## config.mk

```make
export PLATFORM = asap7
export DESIGN_NAME = multicycle_ctrl_flat
export DESIGN_NICKNAME = d
export VERILOG_FILES = /design/src/rtl/multicycle_ctrl_if.sv /design/src/rtl/multicycle_ctrl.sv /design/src/flat_wrapper.sv
export SDC_FILE = /design/constraint.sdc
export NUM_CORES = 1
export LEC_CHECK = 0
export BUFFER_PORTS_ARGS = -buffer_cell BUFx2_ASAP7_75t_R
export CORE_MARGIN = 3
export CORE_UTILIZATION = 42
export CORNER = BC
export CTS_CLUSTER_DIAMETER = 50
export DETAILED_ROUTE_END_ITERATION = 10
export HOLD_SLACK_MARGIN = 8.0
export PLACE_DENSITY_LB_ADDON = 0.3
export SKIP_LAST_GASP = 1
export SLEW_MARGIN = 10
export SYNTH_ARGS = -nofsm -noshare
export SYNTH_HDL_FRONTEND = slang
export SYNTH_SLANG_ARGS = --single-unit
```

## constraint.sdc

```tcl
# times in ps, capacitances in fF
create_clock -name clk -period 240 [get_ports clk]
set_clock_uncertainty 5 [all_clocks]
set_input_delay 24 -clock clk [delete_from_list [all_inputs] [get_ports clk]]
set_output_delay 24 -clock clk [all_outputs]
set_load 10 [all_outputs]
```

## src/rtl/multicycle_ctrl_if.sv

```systemverilog
// Control bus between the multi-cycle sequencer and the MIPS datapath/memories.
// The controller takes the master side; the datapath/memory model takes the slave side.
interface multicycle_ctrl_if;
  logic [5:0] opcode;
  logic [5:0] funct;
  logic       Zero;
  logic       imem_ready;
  logic       dmem_ready;
  logic       imem_req;
  logic       dmem_req;
  logic       IRWr;
  logic       PCWr;
  logic [1:0] NPCOp;
  logic [2:0] ALUOp;
  logic [1:0] A3WRSel;
  logic [1:0] WDSel;
  logic       EXTOp;
  logic       RFWE;
  logic       ALUBSel;
  logic       DMWr;
  logic       err;
  logic [2:0] state;

  modport master (
    input  opcode, funct, Zero, imem_ready, dmem_ready,
    output imem_req, dmem_req, IRWr, PCWr, NPCOp, ALUOp, A3WRSel, WDSel,
           EXTOp, RFWE, ALUBSel, DMWr, err, state
  );

  modport slave (
    output opcode, funct, Zero, imem_ready, dmem_ready,
    input  imem_req, dmem_req, IRWr, PCWr, NPCOp, ALUOp, A3WRSel, WDSel,
           EXTOp, RFWE, ALUBSel, DMWr, err, state
  );
endinterface

```

## src/rtl/multicycle_ctrl.sv

```systemverilog
// Multi-cycle FETCH/DECODE/EXE/MEM/WB sequencer for the MIPS datapath with
// req/ready memory handshakes and a sticky per-access timeout trap.
module multicycle_ctrl #(
  parameter int unsigned TIMEOUT = 255
) (
  input logic              clk,
  input logic              reset,
  multicycle_ctrl_if.master bus
);

  typedef enum logic [2:0] {
    S_FETCH  = 3'd0,
    S_DECODE = 3'd1,
    S_EXE    = 3'd2,
    S_MEM    = 3'd3,
    S_WB     = 3'd4,
    S_ERR    = 3'd7
  } state_t;

  typedef enum logic [3:0] {
    I_UND, I_ADDU, I_SUBU, I_JR, I_ORI, I_LW, I_SW, I_BEQ, I_LUI, I_JAL
  } instr_t;

  localparam logic [7:0] LIMIT = 8'(TIMEOUT - 1);

  state_t     r_state, w_next;
  logic [7:0] r_wcnt, w_wcnt_nxt;
  instr_t     w_ins;
  logic [2:0] w_aluop;
  logic       w_alub, w_ext;

  logic       w_imreq, w_dmreq, w_irwr, w_pcwr, w_rfwe, w_dmwr, w_err;
  logic [1:0] w_npc, w_a3, w_wd;
  logic [2:0] w_aluop_o;
  logic       w_alub_o, w_ext_o;

  always_comb begin
    w_ins = I_UND;
    case (bus.opcode)
      6'h00: begin
        case (bus.funct)
          6'h21:   w_ins = I_ADDU;
          6'h23:   w_ins = I_SUBU;
          6'h08:   w_ins = I_JR;
          default: w_ins = I_UND;
        endcase
      end
      6'h0D:   w_ins = I_ORI;
      6'h23:   w_ins = I_LW;
      6'h2B:   w_ins = I_SW;
      6'h04:   w_ins = I_BEQ;
      6'h0F:   w_ins = I_LUI;
      6'h03:   w_ins = I_JAL;
      default: w_ins = I_UND;
    endcase
  end

  // Datapath steering per instruction; only meaningful from DECODE onward.
  always_comb begin
    w_aluop = 3'b000;
    w_alub  = 1'b0;
    w_ext   = 1'b0;
    case (w_ins)
      I_SUBU:     w_aluop = 3'b001;
      I_ORI:      begin w_aluop = 3'b010; w_alub = 1'b1; end
      I_LW, I_SW: begin w_alub = 1'b1; w_ext = 1'b1; end
      I_BEQ:      begin w_aluop = 3'b001; w_ext = 1'b1; end
      I_LUI:      begin w_aluop = 3'b011; w_alub = 1'b1; end
      default:    ;
    endcase
  end

  always_ff @(posedge clk or negedge reset) begin
    if (!reset) begin
      r_state <= S_FETCH;
      r_wcnt  <= '0;
    end else begin
      r_state <= w_next;
      r_wcnt  <= w_wcnt_nxt;
    end
  end

  // Counter defaults to zero, so it is clear on entry to FETCH/MEM and on ready.
  always_comb begin
    w_next     = r_state;
    w_wcnt_nxt = '0;
    w_imreq    = 1'b0;
    w_dmreq    = 1'b0;
    w_irwr     = 1'b0;
    w_pcwr     = 1'b0;
    w_rfwe     = 1'b0;
    w_dmwr     = 1'b0;
    w_err      = 1'b0;
    w_npc      = 2'b00;
    w_a3       = 2'b00;
    w_wd       = 2'b00;
    w_aluop_o  = 3'b000;
    w_alub_o   = 1'b0;
    w_ext_o    = 1'b0;
    case (r_state)
      S_FETCH: begin
        w_imreq = 1'b1;
        if (bus.imem_ready) begin
          w_irwr = 1'b1;
          w_next = S_DECODE;
        end else if (r_wcnt == LIMIT) begin
          w_next = S_ERR;
        end else begin
          w_wcnt_nxt = r_wcnt + 8'd1;
        end
      end
      S_DECODE: begin
        w_ext_o = w_ext;
        w_next  = S_EXE;
      end
      S_EXE: begin
        w_aluop_o = w_aluop;
        w_alub_o  = w_alub;
        w_ext_o   = w_ext;
        case (w_ins)
          I_BEQ: begin
            w_pcwr = 1'b1;
            w_npc  = bus.Zero ? 2'b01 : 2'b00;
            w_next = S_FETCH;
          end
          I_JR: begin
            w_pcwr = 1'b1;
            w_npc  = 2'b11;
            w_next = S_FETCH;
          end
          I_UND: begin
            w_pcwr = 1'b1;
            w_next = S_FETCH;
          end
          I_LW, I_SW: w_next = S_MEM;
          default:    w_next = S_WB;
        endcase
      end
      S_MEM: begin
        w_dmreq   = 1'b1;
        w_aluop_o = w_aluop;
        w_alub_o  = w_alub;
        w_ext_o   = w_ext;
        w_dmwr    = (w_ins == I_SW);
        if (bus.dmem_ready) begin
          if (w_ins == I_SW) begin
            w_pcwr = 1'b1;
            w_next = S_FETCH;
          end else begin
            w_next = S_WB;
          end
        end else if (r_wcnt == LIMIT) begin
          w_next = S_ERR;
        end else begin
          w_wcnt_nxt = r_wcnt + 8'd1;
        end
      end
      S_WB: begin
        w_rfwe    = 1'b1;
        w_pcwr    = 1'b1;
        w_aluop_o = w_aluop;
        w_alub_o  = w_alub;
        w_ext_o   = w_ext;
        w_next    = S_FETCH;
        case (w_ins)
          I_ADDU, I_SUBU: w_a3 = 2'b01;
          I_LW:           w_wd = 2'b01;
          I_JAL: begin
            w_a3  = 2'b10;
            w_wd  = 2'b10;
            w_npc = 2'b10;
          end
          default: ;
        endcase
      end
      S_ERR: begin
        w_err  = 1'b1;
        w_next = S_ERR;
      end
      default: w_next = S_FETCH;
    endcase
  end

  // Everything is forced low while reset is asserted, independent of the clock.
  assign bus.imem_req = w_imreq & reset;
  assign bus.dmem_req = w_dmreq & reset;
  assign bus.IRWr     = w_irwr & reset;
  assign bus.PCWr     = w_pcwr & reset;
  assign bus.RFWE     = w_rfwe & reset;
  assign bus.DMWr     = w_dmwr & reset;
  assign bus.err      = w_err & reset;
  assign bus.NPCOp    = reset ? w_npc : 2'b00;
  assign bus.A3WRSel  = reset ? w_a3 : 2'b00;
  assign bus.WDSel    = reset ? w_wd : 2'b00;
  assign bus.ALUOp    = reset ? w_aluop_o : 3'b000;
  assign bus.ALUBSel  = w_alub_o & reset;
  assign bus.EXTOp    = w_ext_o & reset;
  assign bus.state    = r_state;

endmodule

```

## src/flat_wrapper.sv

```systemverilog
// flat-port wrapper written by rule: the top's interface ports become plain ports
module multicycle_ctrl_flat 
#(
  parameter int unsigned TIMEOUT = 255
)
  (clk, reset, bus_opcode, bus_funct, bus_Zero, bus_imem_ready, bus_dmem_ready, bus_imem_req, bus_dmem_req, bus_IRWr, bus_PCWr, bus_NPCOp, bus_ALUOp, bus_A3WRSel, bus_WDSel, bus_EXTOp, bus_RFWE, bus_ALUBSel, bus_DMWr, bus_err, bus_state);
  multicycle_ctrl_if bus_i ();
  input logic clk;
  input logic reset;
  input wire logic [$bits(bus_i.opcode)-1:0] bus_opcode;
  input wire logic [$bits(bus_i.funct)-1:0] bus_funct;
  input wire logic [$bits(bus_i.Zero)-1:0] bus_Zero;
  input wire logic [$bits(bus_i.imem_ready)-1:0] bus_imem_ready;
  input wire logic [$bits(bus_i.dmem_ready)-1:0] bus_dmem_ready;
  output wire logic [$bits(bus_i.imem_req)-1:0] bus_imem_req;
  output wire logic [$bits(bus_i.dmem_req)-1:0] bus_dmem_req;
  output wire logic [$bits(bus_i.IRWr)-1:0] bus_IRWr;
  output wire logic [$bits(bus_i.PCWr)-1:0] bus_PCWr;
  output wire logic [$bits(bus_i.NPCOp)-1:0] bus_NPCOp;
  output wire logic [$bits(bus_i.ALUOp)-1:0] bus_ALUOp;
  output wire logic [$bits(bus_i.A3WRSel)-1:0] bus_A3WRSel;
  output wire logic [$bits(bus_i.WDSel)-1:0] bus_WDSel;
  output wire logic [$bits(bus_i.EXTOp)-1:0] bus_EXTOp;
  output wire logic [$bits(bus_i.RFWE)-1:0] bus_RFWE;
  output wire logic [$bits(bus_i.ALUBSel)-1:0] bus_ALUBSel;
  output wire logic [$bits(bus_i.DMWr)-1:0] bus_DMWr;
  output wire logic [$bits(bus_i.err)-1:0] bus_err;
  output wire logic [$bits(bus_i.state)-1:0] bus_state;
  assign bus_i.opcode = bus_opcode;
  assign bus_i.funct = bus_funct;
  assign bus_i.Zero = bus_Zero;
  assign bus_i.imem_ready = bus_imem_ready;
  assign bus_i.dmem_ready = bus_dmem_ready;
  assign bus_imem_req = bus_i.imem_req;
  assign bus_dmem_req = bus_i.dmem_req;
  assign bus_IRWr = bus_i.IRWr;
  assign bus_PCWr = bus_i.PCWr;
  assign bus_NPCOp = bus_i.NPCOp;
  assign bus_ALUOp = bus_i.ALUOp;
  assign bus_A3WRSel = bus_i.A3WRSel;
  assign bus_WDSel = bus_i.WDSel;
  assign bus_EXTOp = bus_i.EXTOp;
  assign bus_RFWE = bus_i.RFWE;
  assign bus_ALUBSel = bus_i.ALUBSel;
  assign bus_DMWr = bus_i.DMWr;
  assign bus_err = bus_i.err;
  assign bus_state = bus_i.state;
  multicycle_ctrl #(.TIMEOUT(TIMEOUT)) u_core (.clk(clk), .reset(reset), .bus(bus_i));
endmodule
```

## asap7_excerpts/config.mk

```make
# Some lines of asap7/config.mk
# The design's config.mk overrides what is set with ?=.
export DONT_USE_CELLS          = *x1p*_ASAP7* *xp*_ASAP7*
export DONT_USE_CELLS          += SDF* ICG*
export MIN_ROUTING_LAYER       ?= M2
export MIN_CLK_ROUTING_LAYER   ?= M4
export MAX_ROUTING_LAYER       ?= M7
```

## asap7_excerpts/tech.lef

```lef
# Some lines of asap7/lef/asap7_tech_1x_201209.lef
LAYER M2
  TYPE ROUTING ;
  DIRECTION HORIZONTAL ;
  WIDTH 0.018 ;
  PITCH 0.045 0.036 ;
END M2
LAYER M3
  TYPE ROUTING ;
  DIRECTION VERTICAL ;
  PITCH 0.036 ;
  WIDTH 0.018 ;
END M3
LAYER M4
  TYPE ROUTING ;
  DIRECTION HORIZONTAL ;
  PITCH 0.048 ;
  WIDTH 0.024 ;
END M4
LAYER M5
  TYPE ROUTING ;
  DIRECTION VERTICAL ;
  PITCH 0.048 ;
  WIDTH 0.024 ;
END M5
LAYER M6
  TYPE ROUTING ;
  DIRECTION HORIZONTAL ;
  PITCH 0.064 ;
  WIDTH 0.032 ;
END M6
LAYER M7
  TYPE ROUTING ;
  DIRECTION VERTICAL ;
  PITCH 0.064 ;
  WIDTH 0.032 ;
  TYPE ROUTING ;
  DIRECTION VERTICAL ;
END M7
# Some lines of asap7/lef/asap7sc7p5t_28_R_1x_220121a.lef
SITE asap7sc7p5t
  CLASS CORE ;
  SIZE 0.054 BY 0.270 ;
END asap7sc7p5t
```

## asap7_excerpts/setRC.tcl

```tcl
# Some lines of asap7/setRC.tcl
# Resistance in kohm and capacitance in fF, per um of wire. Final timing uses extracted values instead.
set_layer_rc -layer M2 -resistance 4.62311E-02 -capacitance 1.84542E-01
set_layer_rc -layer M3 -resistance 3.63251E-02 -capacitance 1.53955E-01
set_layer_rc -layer M4 -resistance 2.03083E-02 -capacitance 1.89434E-01
set_layer_rc -layer M5 -resistance 1.93005E-02 -capacitance 1.71593E-01
set_layer_rc -layer M6 -resistance 1.18619E-02 -capacitance 1.76146E-01
set_layer_rc -layer M7 -resistance 1.25311E-02 -capacitance 1.47030E-01
set_wire_rc -signal -resistance 3.23151E-02 -capacitance 1.73323E-01
set_wire_rc -clock -resistance 5.13971E-02 -capacitance 1.44549E-01
```

## asap7_excerpts/cells.lib

```liberty
/* Parts of the Liberty data used for synthesis and timing (excerpt, values as in the source).
   Cells: for some kinds of gate, the type with the most total area after synthesis (run 1). Some
   cells of the worst setup path after synthesis (run 1) are included. Delay tables are given for
   some arcs of that path, cut to the rows and columns near its slews and loads. All files have the
   units and conditions of the first. Everything else is left out. */
/* asap7/lib/NLDM/asap7sc7p5t_INVBUF_RVT_FF_nldm_220122.lib.gz */
library (asap7sc7p5t_INVBUF_RVT_FF_nldm_211120) {
  delay_model : table_lookup;
  capacitive_load_unit (1,ff);
  leakage_power_unit : "1pW";
  time_unit : "1ps";
  voltage_unit : "1V";
  nom_temperature : 0;
  nom_voltage : 0.77;
  operating_conditions (PVT_0P77V_0C) {
    process : 1;
    temperature : 0;
    voltage : 0.77;
  }
  lu_table_template (delay_template_7x7_x1) {
    variable_1 : input_net_transition;
    variable_2 : total_output_net_capacitance;
  }
  cell (BUFx2_ASAP7_75t_R) {
    area : 0.0729;
    pin (Y) {
      direction : output;
      function : "A";
      max_capacitance : 92.16;
      timing () {
        related_pin : "A";
        timing_sense : positive_unate;
        timing_type : combinational;
        cell_rise (delay_template_7x7_x1) {
          index_1 ("10, 20, 40, 80");
          index_2 ("5.76, 11.52");
          values ( \
            "20.7855, 28.5441", \
            "23.4934, 31.2509", \
            "27.2907, 35.1222", \
            "32.3042, 40.0777" \
          );
        }
      }
    }
    pin (A) {
      direction : input;
      capacitance : 0.577042;
    }
  }
}
/* asap7/lib/NLDM/asap7sc7p5t_OA_RVT_FF_nldm_211120.lib.gz */
library (asap7sc7p5t_OA_RVT_FF_nldm_211120) {
  cell (OA21x2_ASAP7_75t_R) {
    area : 0.10206;
    leakage_power () {
      value : 118.393;
    }
    pin (Y) {
      direction : output;
      function : "(A1 * B) + (A2 * B)";
      max_capacitance : 92.16;
    }
    pin (A1) {
      direction : input;
      capacitance : 0.618357;
    }
    pin (A2) {
      direction : input;
      capacitance : 0.64849;
    }
    pin (B) {
      direction : input;
      capacitance : 0.636321;
    }
  }
}
/* asap7/lib/NLDM/asap7sc7p5t_SIMPLE_RVT_FF_nldm_211120.lib.gz */
library (asap7sc7p5t_SIMPLE_RVT_FF_nldm_250407) {
  lu_table_template (delay_template_7x7) {
    variable_1 : input_net_transition;
    variable_2 : total_output_net_capacitance;
  }
  cell (AND2x2_ASAP7_75t_R) {
    area : 0.08748;
    pin (Y) {
      direction : output;
      function : "(A * B)";
      max_capacitance : 92.16;
      timing () {
        related_pin : "B";
        timing_sense : positive_unate;
        timing_type : combinational;
        cell_rise (delay_template_7x7) {
          index_1 ("10, 20, 40");
          index_2 ("1.44, 2.88, 5.76, 11.52, 23.04, 46.08");
          values ( \
            "16.0074, 18.5079, 22.8394, 30.7643, 46.0984, 76.553", \
            "18.674, 21.1732, 25.5252, 33.439, 48.7714, 79.2408", \
            "22.2, 24.7497, 29.1523, 37.1895, 52.5519, 83.0027" \
          );
        }
      }
    }
    pin (A) {
      direction : input;
      capacitance : 0.565527;
    }
    pin (B) {
      direction : input;
      capacitance : 0.577011;
    }
  }
  cell (AND3x1_ASAP7_75t_R) {
    area : 0.08748;
    cell_leakage_power : 64.4823;
    leakage_power () {
      value : 64.4823;
    }
    pin (Y) {
      direction : output;
      function : "(A * B * C)";
      max_capacitance : 46.08;
      timing () {
        related_pin : "C";
        timing_sense : positive_unate;
        timing_type : combinational;
        cell_rise (delay_template_7x7) {
          index_1 ("5, 10");
          index_2 ("2.88, 5.76, 11.52, 23.04");
          values ( \
            "24.1915, 32.1907, 47.435, 77.6336", \
            "24.8589, 32.8505, 48.1122, 78.3154" \
          );
        }
      }
    }
    pin (A) {
      direction : input;
      capacitance : 0.653322;
    }
    pin (B) {
      direction : input;
      capacitance : 0.612447;
    }
    pin (C) {
      direction : input;
      capacitance : 0.645417;
    }
  }
  cell (NAND2x1_ASAP7_75t_R) {
    area : 0.08748;
    cell_leakage_power : 73.0228;
    leakage_power () {
      value : 73.0228;
    }
    pin (Y) {
      direction : output;
      function : "(!A) + (!B)";
      max_capacitance : 46.08;
      timing () {
        related_pin : "B";
        timing_sense : negative_unate;
        timing_type : combinational;
        cell_fall (delay_template_7x7) {
          index_1 ("10, 20, 40");
          index_2 ("1.44, 2.88, 5.76");
          values ( \
            "8.04685, 11.0664, 16.9149", \
            "9.95867, 13.8238, 19.9753", \
            "12.2779, 17.3905, 25.3686" \
          );
        }
      }
    }
    pin (A) {
      direction : input;
      capacitance : 1.07898;
    }
    pin (B) {
      direction : input;
      capacitance : 1.08055;
    }
  }
  cell (NOR2x1_ASAP7_75t_R) {
    area : 0.08748;
    pin (Y) {
      direction : output;
      function : "(!A * !B)";
      max_capacitance : 46.08;
      timing () {
        related_pin : "B";
        timing_sense : negative_unate;
        timing_type : combinational;
        cell_rise (delay_template_7x7) {
          index_1 ("10, 20");
          index_2 ("0.72, 1.44, 2.88");
          values ( \
            "7.35075, 9.4301, 13.2457", \
            "9.11875, 11.9025, 16.3684" \
          );
        }
      }
    }
    pin (A) {
      direction : input;
      capacitance : 1.08944;
    }
    pin (B) {
      direction : input;
      capacitance : 1.10419;
    }
  }
}
/* asap7/lib/NLDM/asap7sc7p5t_SEQ_RVT_FF_nldm_220123.lib */
library (asap7sc7p5t_SEQ_RVT_FF_nldm_220123) {
  lu_table_template (delay_template_7x7) {
    variable_1 : input_net_transition;
    variable_2 : total_output_net_capacitance;
  }
  cell (DFFASRHQNx1_ASAP7_75t_R) {
    area : 0.37908;
    leakage_power () {
      value : 190.671;
    }
    pin (QN) {
      direction : output;
      function : "IQN";
      max_capacitance : 46.08;
      timing () {
        related_pin : "CLK";
        timing_sense : non_unate;
        timing_type : rising_edge;
        cell_rise (delay_template_7x7) {
          index_1 ("5, 10");
          index_2 ("0.72, 1.44");
          values ( \
            "36.9439, 40.4758", \
            "38.459, 42.001" \
          );
        }
      }
    }
    pin (CLK) {
      direction : input;
      capacitance : 0.503152;
    }
    pin (D) {
      direction : input;
      capacitance : 0.623429;
    }
    pin (RESETN) {
      direction : input;
      capacitance : 0.802909;
    }
    pin (SETN) {
      direction : input;
      capacitance : 1.16446;
    }
    ff (IQN,IQNN) {
      clear : "!SETN";
      clocked_on : "CLK";
      next_state : "!D";
      preset : "!RESETN";
    }
  }
}
```

* Yosys cells after proc, flatten, opt, wreduce, memory -nomap -nowiden
Index checks and enable logic that the tools add are counted.
** Storage, ports and cells
- Register bits after elaboration :: 11
- Memories kept :: 0
- Bits in writable memories :: 0
- ROM bits :: 0
- Logic and storage cells :: 88
- Input bits :: 17
- Output and inout bits :: 21
- Latch bits :: 0
** Operators by class
- Muxes and demuxes :: 41
- $mul :: 0
- Reductions and logical operators :: 11
- Add/subtract/negate cells :: 1
- Equality and inequality tests :: 24
- Order comparisons :: 0
- Bitwise gates (word level) :: 9
- Div/mod/pow operators :: 0
- Shift operators :: 0
** Operators by type and width (number)
- one-hot mux 4 bit (7 select lines) :: 1
- equality test 6 bit, second input constant :: 4
- two-way mux 8 bit :: 3
- equality test 6 x 4 -> 1 bit, second input constant :: 3
- equality test 4 x 3 -> 1 bit, second input constant :: 4
- two-way mux 2 bit :: 8
- one-hot mux 2 bit (2 select lines) :: 4
- one-hot mux 8 bit (2 select lines) :: 1
- two-way mux 1 bit :: 15
- one-hot mux 3 bit (5 select lines) :: 1
- two-way mux 3 bit :: 4
- one-hot mux 2 bit (3 select lines) :: 2
- bitwise AND 1 bit :: 9
- OR reduction 3 bit :: 3
- adder 8 x 1 -> 8 bit, second input constant :: 1
- equality test 4 x 2 -> 1 bit, second input constant :: 2
- equality test 4 bit, second input constant :: 2
- equality test 8 bit, second input constant :: 1
- OR reduction 4 bit :: 2
- equality test 3 x 2 -> 1 bit, second input constant :: 2
- equality test 3 bit, second input constant :: 2
- equality test 6 x 2 -> 1 bit, second input constant :: 1
- equality test 6 x 3 -> 1 bit, second input constant :: 1
- logical NOT 6 bit :: 1
- other kinds (7) :: 9

* Depth between registers and ports, before layout
Gate-level depths: netlist (run 1).
- Depth in word-level cells :: 8
- Mapped depth :: 7
- Mapped depth without buffers :: 6

* Least setup slack after synthesis (run 1)
Ideal clock, no wire load.
- Path type :: register -> output
- Start point :: reg u_core.r_state[0] (netlist: u_core.bus.state[0])
- End point :: out bus_WDSel[1]
- Path slack :: -10.2 ps
- Buffers on the path :: 2
- Required time :: 211.0 ps
- Data arrival time :: 221.2 ps
- Cell stages (with the launch flop) :: 8
- Cell sequence :: DFFASRHQNx1 BUFx2 NAND2x1 NOR2x1 AND2x2 AND2x2 AND3x1 BUFx2
** On the way
- Word-level cells in the longest chain between the ends :: 3
** RTL lines
- from (decl) :: line multicycle_ctrl.sv:26 : state_t r_state, w_next;
- from (signal assigned) :: line multicycle_ctrl.sv:78 : r_state <= w_next;
- equality test 3 bit :: line multicycle_ctrl.sv:100 : case (r_state)
- two-way mux 2 bit :: line multicycle_ctrl.sv:100
- two-way mux 2 bit :: line multicycle_ctrl.sv:194 : assign bus.WDSel = reset ? w_wd : 2'b00;
- to (decl) :: line flat_wrapper.sv:22 : output wire logic [$bits(bus_i.WDSel)-1:0] bus_WDSel;
Every way passes these cells.

* Final worst setup path (run 1)
- Start point :: in bus_opcode[0]
- End point :: out bus_ALUBSel
** On the way
- Word-level cells in the longest chain between the ends :: 7
- Elaborated cells between the ends (all ways) :: 16
- Those cells by class :: eq/ne: 10; mux: 3; bitwise: 1; reduce/logical: 2
** RTL lines
- from (decl) :: line flat_wrapper.sv:10 : input wire logic [$bits(bus_i.opcode)-1:0] bus_opcode;
- equality test 6 x 2 -> 1 bit (tied with other cells) :: line multicycle_ctrl.sv:39 : case (bus.opcode)
- one-hot mux 4 bit (7 select lines) (*) :: line multicycle_ctrl.sv:39
- equality test 4 x 3 -> 1 bit or equality test 4 bit (tied branches) :: line multicycle_ctrl.sv:63 : case (w_ins)
- OR reduction 4 bit (no line) (*)
- two-way mux 1 bit (*) :: line multicycle_ctrl.sv:63
- two-way mux 1 bit (*) :: line multicycle_ctrl.sv:100
- bitwise AND 1 bit (*) :: line multicycle_ctrl.sv:196 : assign bus.ALUBSel = w_alub_o & reset;
- to (decl) :: line flat_wrapper.sv:25 : output wire logic [$bits(bus_i.ALUBSel)-1:0] bus_ALUBSel;
Mark *: on every way between the ends. The rest lies on a longest branch, timed or not.

* Use of the excerpt's cells after synthesis (run 1)
** Instances and area
- DFFASRHQNx1 :: number 11, total area 4.170 um^2
- AND3x1 :: number 17, total area 1.487 um^2
- AND2x2 :: number 12, total area 1.050 um^2
- OA21x2 :: number 9, total area 0.919 um^2
- NAND2x1 :: number 10, total area 0.875 um^2
- NOR2x1 :: number 6, total area 0.525 um^2
- BUFx2 :: number 6, total area 0.437 um^2
- types not in the excerpt (21) :: number 68, total area 6.576 um^2
- total :: number 139, total area 16.038 um^2

* Slew, load and delay along the worst setup path after synthesis (run 1)
Ideal clock, no wire load.
** Start of the path
- Path type :: register -> output
- Launch clock arrival :: 0.0 ps
** Arc by arc
- DFFASRHQNx1 :: pins CLK to QN, transitions rise to rise, slew at the input 0.0 ps, load capacitance 0.58 fF, cell delay 34.7 ps
- BUFx2 :: pins A to Y, transitions rise to rise, slew at the input 12.5 ps, load capacitance 7.31 fF, cell delay 23.5 ps
- NAND2x1 :: pins B to Y, transitions rise to fall, slew at the input 24.5 ps, load capacitance 2.63 fF, cell delay 13.9 ps
- NOR2x1 :: pins B to Y, transitions fall to rise, slew at the input 18.4 ps, load capacitance 1.83 fF, cell delay 12.7 ps
- AND2x2 :: pins B to Y, transitions rise to rise, slew at the input 16.8 ps, load capacitance 11.82 fF, cell delay 33.0 ps
- AND2x2 :: pins B to Y, transitions rise to rise, slew at the input 38.6 ps, load capacitance 1.26 fF, cell delay 21.6 ps
- AND3x1 :: pins C to Y, transitions rise to rise, slew at the input 8.7 ps, load capacitance 10.58 fF, cell delay 45.4 ps
- BUFx2 :: pins A to Y, transitions rise to rise, slew at the input 65.7 ps, load capacitance 10.00 fF, cell delay 36.3 ps
** At the end point
- Data arrival time :: 221.2 ps
- Required time :: 211.0 ps
- Path slack :: -10.2 ps

==> results of run 1 <==
state kept, by name (all words and copies together), names as in the netlist:
| signal | count |
|---|---|
| u_core.bus.state | 3 |
| u_core.r_wcnt | 8 |
per-stage QoR:
step                utilization (%)  cell area (um^2)  total power [uW]
global route                   62.2              21.5               125
floorplan                         -              16.5              62.5
finish                         62.2              21.5               120
CTS                            60.7              21.0               121
detailed placement             58.8              20.3              76.2
global placement               58.8              20.3              75.7
cells by family (layout without fill, tap and decap cells):
logic type	Yosys count	count (layout)
AND/OR/NAND/NOR	73	73
XOR/XNOR	6	6
flip-flops	11	11
AO/OA/AOI/OAI	27	27
buffers and inverters	20	65
other	2	12
power groups by stage:
stage	Sequential, uW	Combinational, uW	Clock [uW]
global route	42.9	34.1	47.5
CTS	43.0	32.3	45.2
finish	43.0	32.6	44.5
detailed placement	44.2	32.0	0
floorplan	44.2	18.3	0
global placement	44.2	31.5	0
cells in the mapped netlist:
cell type    number
NOR2x2            1
AO21x2            2
XOR2x2            4
TIEHIx1           1
TIELOx1           1
NAND2x1          10
AND3x1           17
AND4x1            1
BUFx2             6
OR4x2             2
OA211x2           4
AND5x1            1
XNOR2x2           2
INVx1            14
AND2x2           12
AO21x1            3
AO32x1            2
OR4x1             6
OR3x1             8
OAI21x1           5
AND2x4            1
AO221x1           1
DFFASRHQNx1      11
OA21x2            9
NOR2x1            6
AOI211x1          1
OR2x2             5
OR5x1             3
placed cells by master, fill, tap and decap left out, types with 2 or more instances in the layout:
cell type,count
XOR2x2,4
AND3x1,16
OAI21x1,5
TIEHIx1,11
OR4x2,2
OR4x1,6
DFFASRHQNx1,11
AO21x2,2
AND2x4,3
OR5x1,3
OR3x1,8
OA211x2,4
BUFx2,37
BUFx6f,2
INVx1,14
NOR2x1,6
OR2x2,5
XNOR2x2,2
OA21x2,9
AND2x2,10
BUFx3,11
AO21x1,3
NAND2x1,9
AO32x1,2
layer usage:
| layer | up-vias | wire, um |
|---|---|---|
| M1 | 585 | - |
| M2 | 747 | 112 |
| M3 | 67 | 228 |
| M4 | 27 | 55 |
| M5 | 0 | 23 |
| M6 | 0 | 0 |
| M7 | - | 0 |
final timing paths:
check	from	end	slack (ps)	depth (start not counted)
max	bus_opcode[0]	bus_ALUBSel	5	8
min	reset	u_core.bus.state[1]	9	2
max reg2reg	u_core.r_wcnt[0]	u_core.r_wcnt[7]	25	6
min reg2reg	u_core.r_wcnt[5]	u_core.r_wcnt[5]	46	2
max in group asynchronous	reset	u_core.r_wcnt[0]	206	2
min in group clk	bus_imem_ready	u_core.bus.state[0]	19	4
worst max-delay path, delay by kind of cell:
| family | cells | cell delay, ps |
|---|---|---|
| buf+inv | 2 | 41 |
| compound gates | 3 | 69 |
| simple gates | 3 | 69 |
area by class of cell:
class                   instances  area (um^2)  share of cell area [%]
multi-input cells             106         10.9                    50.7
flip-flops and latches         11         4.17                    19.4
repair buffers                 47         3.78                    17.5
well taps                      42         1.22                    5.69
inverters                      14        0.612                    2.85
tie cells                      12        0.525                    2.44
clock buffers                   4        0.292                    1.36
what timing repair did:
item / 4_1_cts / 5_1_grt
gates resized for setup: 3 / 9
pin swaps: 0 / 1
hold buffers: 1 / 0
setup buffers: 3 / 2
setup endpoints to repair: 3 / 4
hold endpoints to repair: 1 / 0
==> summary.txt, run 1 <==
Yosys
  • Main area contributors after synthesis: DFFASRHQNx1 26%, AND3x1 9.3%, AND2x2 6.5%
  • Syn avg cell area: between 0.1 and 0.15 um^2
  • Flops & latches, synth: 11
  • Synth area leader: DFFASRHQNx1
  • Post-synthesis xor/xnor area fraction: 6.00%
  • Largest family of logic cells by synthesized area: simple AND/OR/NAND/NOR gates
  • Synth Warn #: 1
  • Adder-cell share of the synthesized area: 0%
  • Simple logic cell fraction of the synthesized area: 42.3%
  • Cells after synthesis: 139
  • Area share of the largest cell type after synthesis: 26.0%
  • Synthesized area: between 15 and 20 um^2
  • Compound-gate portion of the synthesized area: approximately a fifth
  • Register area share after synthesis: 26.0%
  • Yosys cell types: 28

STA
  • Final Max Slew Viols: 0
  • Fin. Hold Viols: 0
  • Final hold slack: between 9 and 10 ps
  • Period utilization: a little over nine tenths
  • Final setup viols: 0
  • FMAX: 4260 MHz
  • Post-layout min period: approximately 230 ps
  • Least-Margin Pin Slew: 49.4 ps
  • Final WS setup: approximately 5.1 ps
  • Slew HR: between 80% and 90%
  • Final TNS setup: 0 ps

Power
  • Pint: a little under 80 uW
  • Pwr per Cell Area: between 5000 and 6000 mW/mm^2
  • Leak: 0.0142 uW
  • Logic pwr share: 27.1%
  • Clk pwr share: roughly 37%
  • Reg power frac: between 30% and 40%
  • P_sw: 41.1 uW
  • Switching power share of the total: between 30% and 40%
  • Peak VDD IR: between 0.0015 and 0.002 V

Clock network
  • CTS Sinks: 11
  • # H-tree levels: 1
  • Root Buffer: BUFx2
  • Latest clock arrival within the worst-skew pair: just under 30 ps
  • Clock Path Buffers: 2
  • CTS tree: built
  • Clock slew at reported path FFs: between 10 and 15 ps
  • Num CTS Buffers: 3

Route
  • DR WL/cell: 1.78 um
  • Final wirelength: ~420 um
  • Vias per Instance: just over 6
  • DRT Pass-1 Iters: 2
  • Via total after detailed routing: around 1,400
  • Iter 0 DRT Violations: 65
  • Final ANT Viol Nets: 0
  • Residual DRC: 0

Final layout
  • Nets: roughly 210
  • Synth-to-layout area growth: 34.2%
  • Fillers: between 200 and 250
  • Layout cell share with drive strength beyond 1: between 40% and 50%
  • Fin cells: approximately 240
  • N_diodes: 0

Floorplan
  • Core ar.: 34.6 um^2
  • Die X: 12.2 um
  • Die footprint: 148 um^2
  • Chip Height: roughly 12 um
  • Std-Cell Rows: 21
  • Starting Density: approximately 46%
  • Ports: 38

Run status
  • Status: completed

Placed design
  • Detail Placement HPWL: between 300 and 400 um
  • Pre-CTS setup slack: around 6.3 ps
  • Gpl congestion: 0.486
  • Dpl cells: approximately 230
  • Port buffer count: 36

Critical path
  • CP Data Required Time: 211 ps
  • CP max stage delay: just under 40 ps
  • Crit start category: input pin
  • Worst path most repeated cell: BUFx2
  • Critical-path top delay cell: OR5x1
  • Kind of critical path: input pin to primary output
  • Critical path endpoint category: primary output
  • Crit path cell chain: BUFx2, OR5x1, NOR2x1, AO21x2, NOR2x2, OA211x2, OA21x2, BUFx2
  • Critical Path AT: between 200 and 250 ps
  • CP max FO: 8

Global route
  • Vias in the first global route: 1,410
  • GR Layer Usage M3: 7.80%
  • Grt total ovfl: 0
  • Most used routing layer: M3
  • Largest net degree at the start of global routing: 14
  • M4 Track Usage GR: about 2.2%
  • Global Route M2 Usage: 4.91%
  • First-pass GRT wire length: 653 um
  • Total GRT Usage: under 10%

Min path
  • Hold crit path type: input pin to asynchronous set/reset pin

Flow run
  • Max-cap violation count: 0
No activity file was read; power rests on OpenSTA's default activity.
==> run 2, diff against run 1 <==
--- a/config.mk
+++ b/config.mk
@@ -13,6 +13,7 @@
 export DETAILED_ROUTE_END_ITERATION = 10
 export HOLD_SLACK_MARGIN = 8.0
 export PLACE_DENSITY_LB_ADDON = 0.3
+export RECOVER_POWER = 50
 export SKIP_LAST_GASP = 1
 export SLEW_MARGIN = 10
 export SYNTH_ARGS = -nofsm -noshare
==> run 2 against run 1 <==
Final area decreased by 0.14%; clock-buffer cell count unchanged; non-clock buffer count unchanged; global-route usage unchanged; setup slack unchanged; flip-flop and latch count unchanged; critical path depth unchanged; combinational power about the same; via count about the same; largest cell class unchanged; highest routed layer unchanged.
==> summary.txt, run 2 (synthesized netlist as in run 1, its figures left out) <==
STA
  • Least-Margin Pin Slew: 48.7 ps (-0.706 ps)
  • Slew HR: 84.8% (+0.22 points)
  • Post-layout min period: 235 ps (unchanged)
  • Final setup viols: 0 (unchanged)
  • Fin. Hold Viols: 0 (unchanged)
  • FMAX: 4260 MHz (unchanged)
  • Final Max Slew Viols: 0 (unchanged)
  • Final WS setup: 5.14 ps (unchanged)
  • Final hold slack: 14.5 ps (+5.06 ps)
  • Period utilization: 97.9% (unchanged)

Run status
  • Status: completed

Floorplan
  • Core ar.: 34.6 um^2 (unchanged)
  • Starting Density: 46.4% (unchanged)
  • Die footprint: 148 um^2 (unchanged)
  • Die X: 12.2 um (unchanged)
  • Ports: 38 (unchanged)
  • Std-Cell Rows: 21 (unchanged)
  • Chip Height: 12.2 um (unchanged)

Final layout
  • Synth-to-layout area growth: 34.0%
  • Layout cell share with drive strength beyond 1: 49.0% (unchanged)
  • Most common cell after layout, fill and taps aside: BUFx2
  • Fillers: 202 (+0.50%)
  • N_diodes: 0 (unchanged)
  • Fin cells: 236 (unchanged)
  • Nets: 212 (unchanged)
  • Largest reg by FF count: u_core.r_wcnt
  • Largest register FFs: 8 (unchanged)
  • Most frequent cells in the layout: 39 x BUFx2, 16 x AND3x1, 14 x INVx1
  • Final core utilization: 62.1% (-0.084 points)

Critical path
  • Critical Path AT: 206 ps (about the same)
  • Kind of critical path: input pin to primary output
  • CP max FO: 8 (unchanged)
  • Critical path endpoint category: primary output
  • Crit start category: input pin
  • CP Data Required Time: 211 ps (about the same)

Global route
  • Total GRT Usage: 3.38% (unchanged)
  • Vias in the first global route: 1,410 (unchanged)
  • Grt total ovfl: 0 (unchanged)
  • Largest net degree at the start of global routing: 14 (unchanged)
  • First-pass GRT wire length: 653 um (unchanged)

Placed design
  • Pre-CTS setup slack: 6.27 ps (unchanged)
  • Gpl congestion: 0.486 (unchanged)
  • Port buffer count: 36 (unchanged)
  • Dpl cells: 226 (unchanged)
  • Detail Placement HPWL: 364 um (unchanged)

Clock network
  • # H-tree levels: 1 (unchanged)
  • Clock slew at reported path FFs: 14 ps (about the same)
  • Root Buffer: BUFx2
  • Clock Path Buffers: 2 (unchanged)
  • Latest clock arrival within the worst-skew pair: 29 ps (about the same)
  • Num CTS Buffers: 3 (unchanged)
  • CTS Sinks: 11 (unchanged)
  • CTS tree: built

Route
  • DRT Pass-1 Iters: 2 (unchanged)
  • DR WL/cell: 1.78 um (unchanged)
  • Via total after detailed routing: 1,427 (+0.070%)
  • Final wirelength: 421 um (unchanged)
  • Residual DRC: 0 (unchanged)
  • Vias per Instance: 6.05 (about the same)
  • WL M4: 55 um (unchanged)
  • Iter 0 DRT Violations: 65 (unchanged)
  • Final ANT Viol Nets: 0 (unchanged)
  • M2 wire length: 112 um (unchanged)
  • M3 WL post-DR: 229 um (+0.44%)

Flow run
  • Max-cap violation count: 0 (unchanged)

Power
  • Peak VDD IR: 0.00164 V (about the same)
  • Leak: 0.0142 uW (-0.40%)
  • Pwr per Cell Area: 5580 mW/mm^2 (about the same)
  • Pwr Total: 120 uW (-0.16%)

Min path
  • Hold crit path type: input pin to asynchronous set/reset pin
[run 2: changes by cell type in the layout (fill, tap and decap cells not counted)]
cell   previous run  this run
BUFx3            11         9
BUFx2            37        39
[run 2: repair_timing]
action                     CTS  global route
pin swaps                    0             1
hold endpoints to repair     1             0
setup endpoints to repair    3             4
gates resized for setup      3             9
setup buffers                3             2
hold buffers                 1             0
[run 2: final cells by class]
type,count,area (um^2),area share (%)
inverters,14,0.612,2.85
repair buffers,47,3.75,17.4
multi-input cells,106,10.9,50.8
tie cells,12,0.525,2.44
clock buffers,4,0.292,1.36
well taps,42,1.22,5.70
flip-flops and latches,11,4.17,19.4
[run 2: power breakdown]
group / total, uW / switching (uW) / internal, uW
Combinational: 32.4 / 18.7 / 13.7
Sequential: 43.0 / 0 / 43.0
Clock: 44.5 / 22.4 / 22.1
Total: 120 / 41.1 / 78.8
[run 2: critical path, stage by stage]
cell and delay (ps):
BUFx2 16, OR5x1 39, NOR2x1 14, AO21x2 19
NOR2x2 16, OA211x2 33, OA21x2 17, BUFx2 25
[run 2: worst paths after layout]
path / start / to / slack (ps) / cells after the start
min in group clk: bus_imem_ready / u_core.bus.state[0] / 19 / 4
setup / recovery: bus_opcode[0] / bus_ALUBSel / 5 / 8
max in group asynchronous: reset / u_core.r_wcnt[0] / 203 / 2
hold reg to reg: u_core.r_wcnt[5] / u_core.r_wcnt[5] / 46 / 2
hold / removal: reset / u_core.bus.state[1] / 14 / 2
setup reg to reg: u_core.r_wcnt[0] / u_core.r_wcnt[7] / 25 / 6
[run 2: stage by stage]
stage	setup TNS (ps)	cell area, um^2
2_1_floorplan	0	16.5
3_3_place_gp	0	20.3
3_5_place_dp	0	20.3
4_1_cts	-0.785	21.0
5_1_grt	-0.294	21.5
6_report	0	21.5
[run 2: per-layer routing]
metal / vias up / global-route usage [%] / part of all wire (%)
M1: 585 / - / -
M6: 0 / 0 / 0
M3: 67 / 7.80 / 54
M4: 27 / 2.15 / 13
M5: 0 / 1.54 / 5.5
M7: - / 0 / 0
M2: 748 / 4.91 / 27
==> run 3, diff against run 2 <==
--- a/config.mk
+++ b/config.mk
@@ -14,6 +14,7 @@
 export HOLD_SLACK_MARGIN = 8.0
 export PLACE_DENSITY_LB_ADDON = 0.3
 export RECOVER_POWER = 50
+export REMOVE_ABC_BUFFERS = 1
 export SKIP_LAST_GASP = 1
 export SLEW_MARGIN = 10
 export SYNTH_ARGS = -nofsm -noshare
==> run 3 against run 2 <==
Worst hold slack got worse by 0.82 ps; die area unchanged; critical path depth decreased by 1; fmax decreased by 0.57%; routed wire length increased by 2.4%; combinational power increased by 2%; clock power increased by 1%; setup slack got worse by 1.4 ps; core utilization decreased by 1.2 points; largest cell class unchanged; first-iteration DRC count decreased by 52%; global-route usage increased by 0.12 points.
==> summary.txt, run 3 (synthesized netlist as in run 1, its figures left out) <==
Run status
  • Status: completed

STA
  • FMAX: 4230 MHz (-0.57%)
  • Final setup viols: 0 (unchanged)
  • Slew HR: 85.9% (+1.1 points)
  • Post-layout min period: 236 ps (+1.35 ps)
  • Least-Margin Pin Slew: 45.1 ps (-3.60 ps)
  • Fin. Hold Viols: 0 (unchanged)
  • Final Max Slew Viols: 0 (unchanged)
  • Period utilization: 98.4% (+0.56 points)
  • RSZ-0062 raised after global routing: yes
  • Final TNS setup: 0 ps (unchanged)

Final layout
  • Layout cell share with drive strength beyond 1: 47.9% (-1.0 points)
  • Largest register FFs: 8 (unchanged)
  • Most frequent cells in the layout: 44 x BUFx2, 17 x AND3x1, 14 x INVx1
  • Largest reg by FF count: u_core.r_wcnt
  • Most common cell after layout, fill and taps aside: BUFx2
  • Register area: 4.17 um^2 (unchanged)
  • Multi-input logic area: 10.7 um^2 (-1.7%)
  • Fillers: 197 (-2.5%)
  • N_diodes: 0 (unchanged)
  • Synth-to-layout area growth: 31.5%
  • Nets: 212 (unchanged)

Critical path
  • Critical Path AT: 207 ps (about the same)
  • Crit start category: flip-flop
  • Critical-path top delay cell: DFFASRHQNx1
  • Critical path endpoint category: primary output
  • Kind of critical path: flip-flop to primary output
  • CP max FO: 4 (-4)
  • CP Data Required Time: 211 ps (about the same)
  • Reg2reg path depth: 6 (unchanged)
  • CP max stage delay: 45 ps (+6 ps)
  • Worst path most repeated cell: AND2x2
  • Crit path cell chain: BUFx3, NAND2x1, NOR2x1, AND2x2, AND2x2, AND3x1, BUFx2

Global route
  • Total GRT Usage: 3.50% (+0.12 points)
  • Vias in the first global route: 1,447 (+2.6%)
  • First-pass GRT wire length: 682 um (+4.4%)
  • Grt total ovfl: 0 (unchanged)
  • Largest net degree at the start of global routing: 11 (-3)

Route
  • DRT Pass-1 Iters: 4 (+2)
  • Via total after detailed routing: 1,468 (+2.9%)
  • Iter 0 DRT Violations: 31 (-52%)
  • M2 wire length: 150 um (+34%)
  • Vias per Instance: 6.22 (+2.9%)
  • Top Layer Used: M5
  • Residual DRC: 0 (unchanged)
  • WL M4: 75 um (+36%)
  • DR WL/cell: 1.83 um (+2.4%)
  • M3 WL post-DR: 183 um (-20%)
  • Final wirelength: 431 um (+2.4%)
  • Final ANT Viol Nets: 0 (unchanged)

Power
  • Pwr per Cell Area: 5740 mW/mm^2 (+2.8%)
  • Peak VDD IR: 0.00224 V (+37%)
  • Leak: 0.0135 uW (-4.5%)
  • Pwr Total: 121 uW (+0.85%)

Clock network
  • # H-tree levels: 1 (unchanged)
  • CTS tree: built
  • Clock slew at reported path FFs: 15 ps (about the same)
  • Num CTS Buffers: 3 (unchanged)
  • Clock Path Buffers: 2 (unchanged)
  • Root Buffer: BUFx2
  • CTS Sinks: 11 (unchanged)
  • Latest clock arrival within the worst-skew pair: 30 ps (about the same)

Placed design
  • Gpl congestion: 0.498 (+2.4%)
  • Port buffer count: 36 (unchanged)
  • Detail Placement HPWL: 368 um (+1.1%)

Floorplan
  • Core ar.: 34.6 um^2 (unchanged)
  • Ports: 38 (unchanged)
  • Die footprint: 148 um^2 (unchanged)
  • Chip Height: 12.2 um (unchanged)
  • Starting Density: 46.4% (unchanged)
  • Std-Cell Rows: 21 (unchanged)
  • Die X: 12.2 um (unchanged)

Min path
  • Hold crit path type: input pin to asynchronous set/reset pin

Flow run
  • Max-cap violation count: 0 (unchanged)
[run 3: changes by cell type in the layout (fill, tap and decap cells not counted)]
| cell | change |
|---|---|
| BUFx4f | -1 |
| AND3x1 | +1 |
| BUFx6f | -2 |
| NAND2x1 | +1 |
| AND2x4 | -2 |
| NAND2x2 | -1 |
| AND3x2 | -1 |
| AND2x2 | +2 |
| BUFx2 | +5 |
| BUFx3 | -2 |
[run 3: routing by layer]
| metal | track usage (%) | vias to the layer above |
|---|---|---|
| M2 | 6.53 | 791 |
| M6 | 0 | 0 |
| M3 | 6.16 | 75 |
| M5 | 1.35 | 0 |
| M4 | 3.32 | 17 |
| M1 | - | 585 |
| M7 | 0 | - |
[run 3: path summary, 6_finish.rpt]
kind	start	slack (ps)	end
worst max-delay path	u_core.bus.state[1]	4	bus_A3WRSel[1]
worst min-delay path	reset	14	u_core.bus.state[2]
worst max register to register	u_core.r_wcnt[0]	25	u_core.r_wcnt[7]
worst min register to register	u_core.r_wcnt[5]	46	u_core.r_wcnt[5]
max in group asynchronous	reset	200	u_core.bus.state[1]
min in group clk	bus_imem_ready	19	u_core.bus.state[0]
[run 3: cell type report]
type	count	share of cell area, %
clock buffer	4	1.38
inverter	14	2.90
multi-input combinational	106	50.9
sequential	11	19.8
tap	42	5.81
tie	12	2.49
timing repair buffer	47	16.7
[run 3: where the power goes]
group | total, uW | switching (uW) | leakage [uW] | internal (uW)
clock network | 45.0 | 22.9 | 0.000174 | 22.1
logic | 32.9 | 18.9 | 0.0122 | 14.0
registers | 43.0 | 0 | 0.00118 | 43.0
total | 121 | 41.8 | 0.0135 | 79.1
[run 3: repair_timing]
| item | CTS | global route |
|---|---|---|
| endpoints found under the hold margin | 7 | 0 |
| hold buffers | 3 | 0 |
| resized for setup | 0 | 1 |
| setup buffers | 3 | 0 |
| setup endpoints to repair | 3 | 3 |
[run 3: critical path, delay by kind of cell, from the launching register on]
family,cells,cell delay [ps]
buffers and inverters,2,45
DFF,1,45
and+or+nand+nor,5,84
[run 3: through the flow]
step                utilization (%)  instance area [um^2]  std cells  setup slack (ps)  hold WS (ps)
detailed placement             58.7                  20.3        226              7.65          24.3
CTS                            61.0                  21.1        236              3.64          12.7
global route                   60.9                  21.1        236             -3.47          13.3
global placement               58.7                  20.3        226              8.30          24.3
finish                         60.9                  21.1        236              3.79          13.6
floorplan                         -                  16.0        143             -5.11          2.10
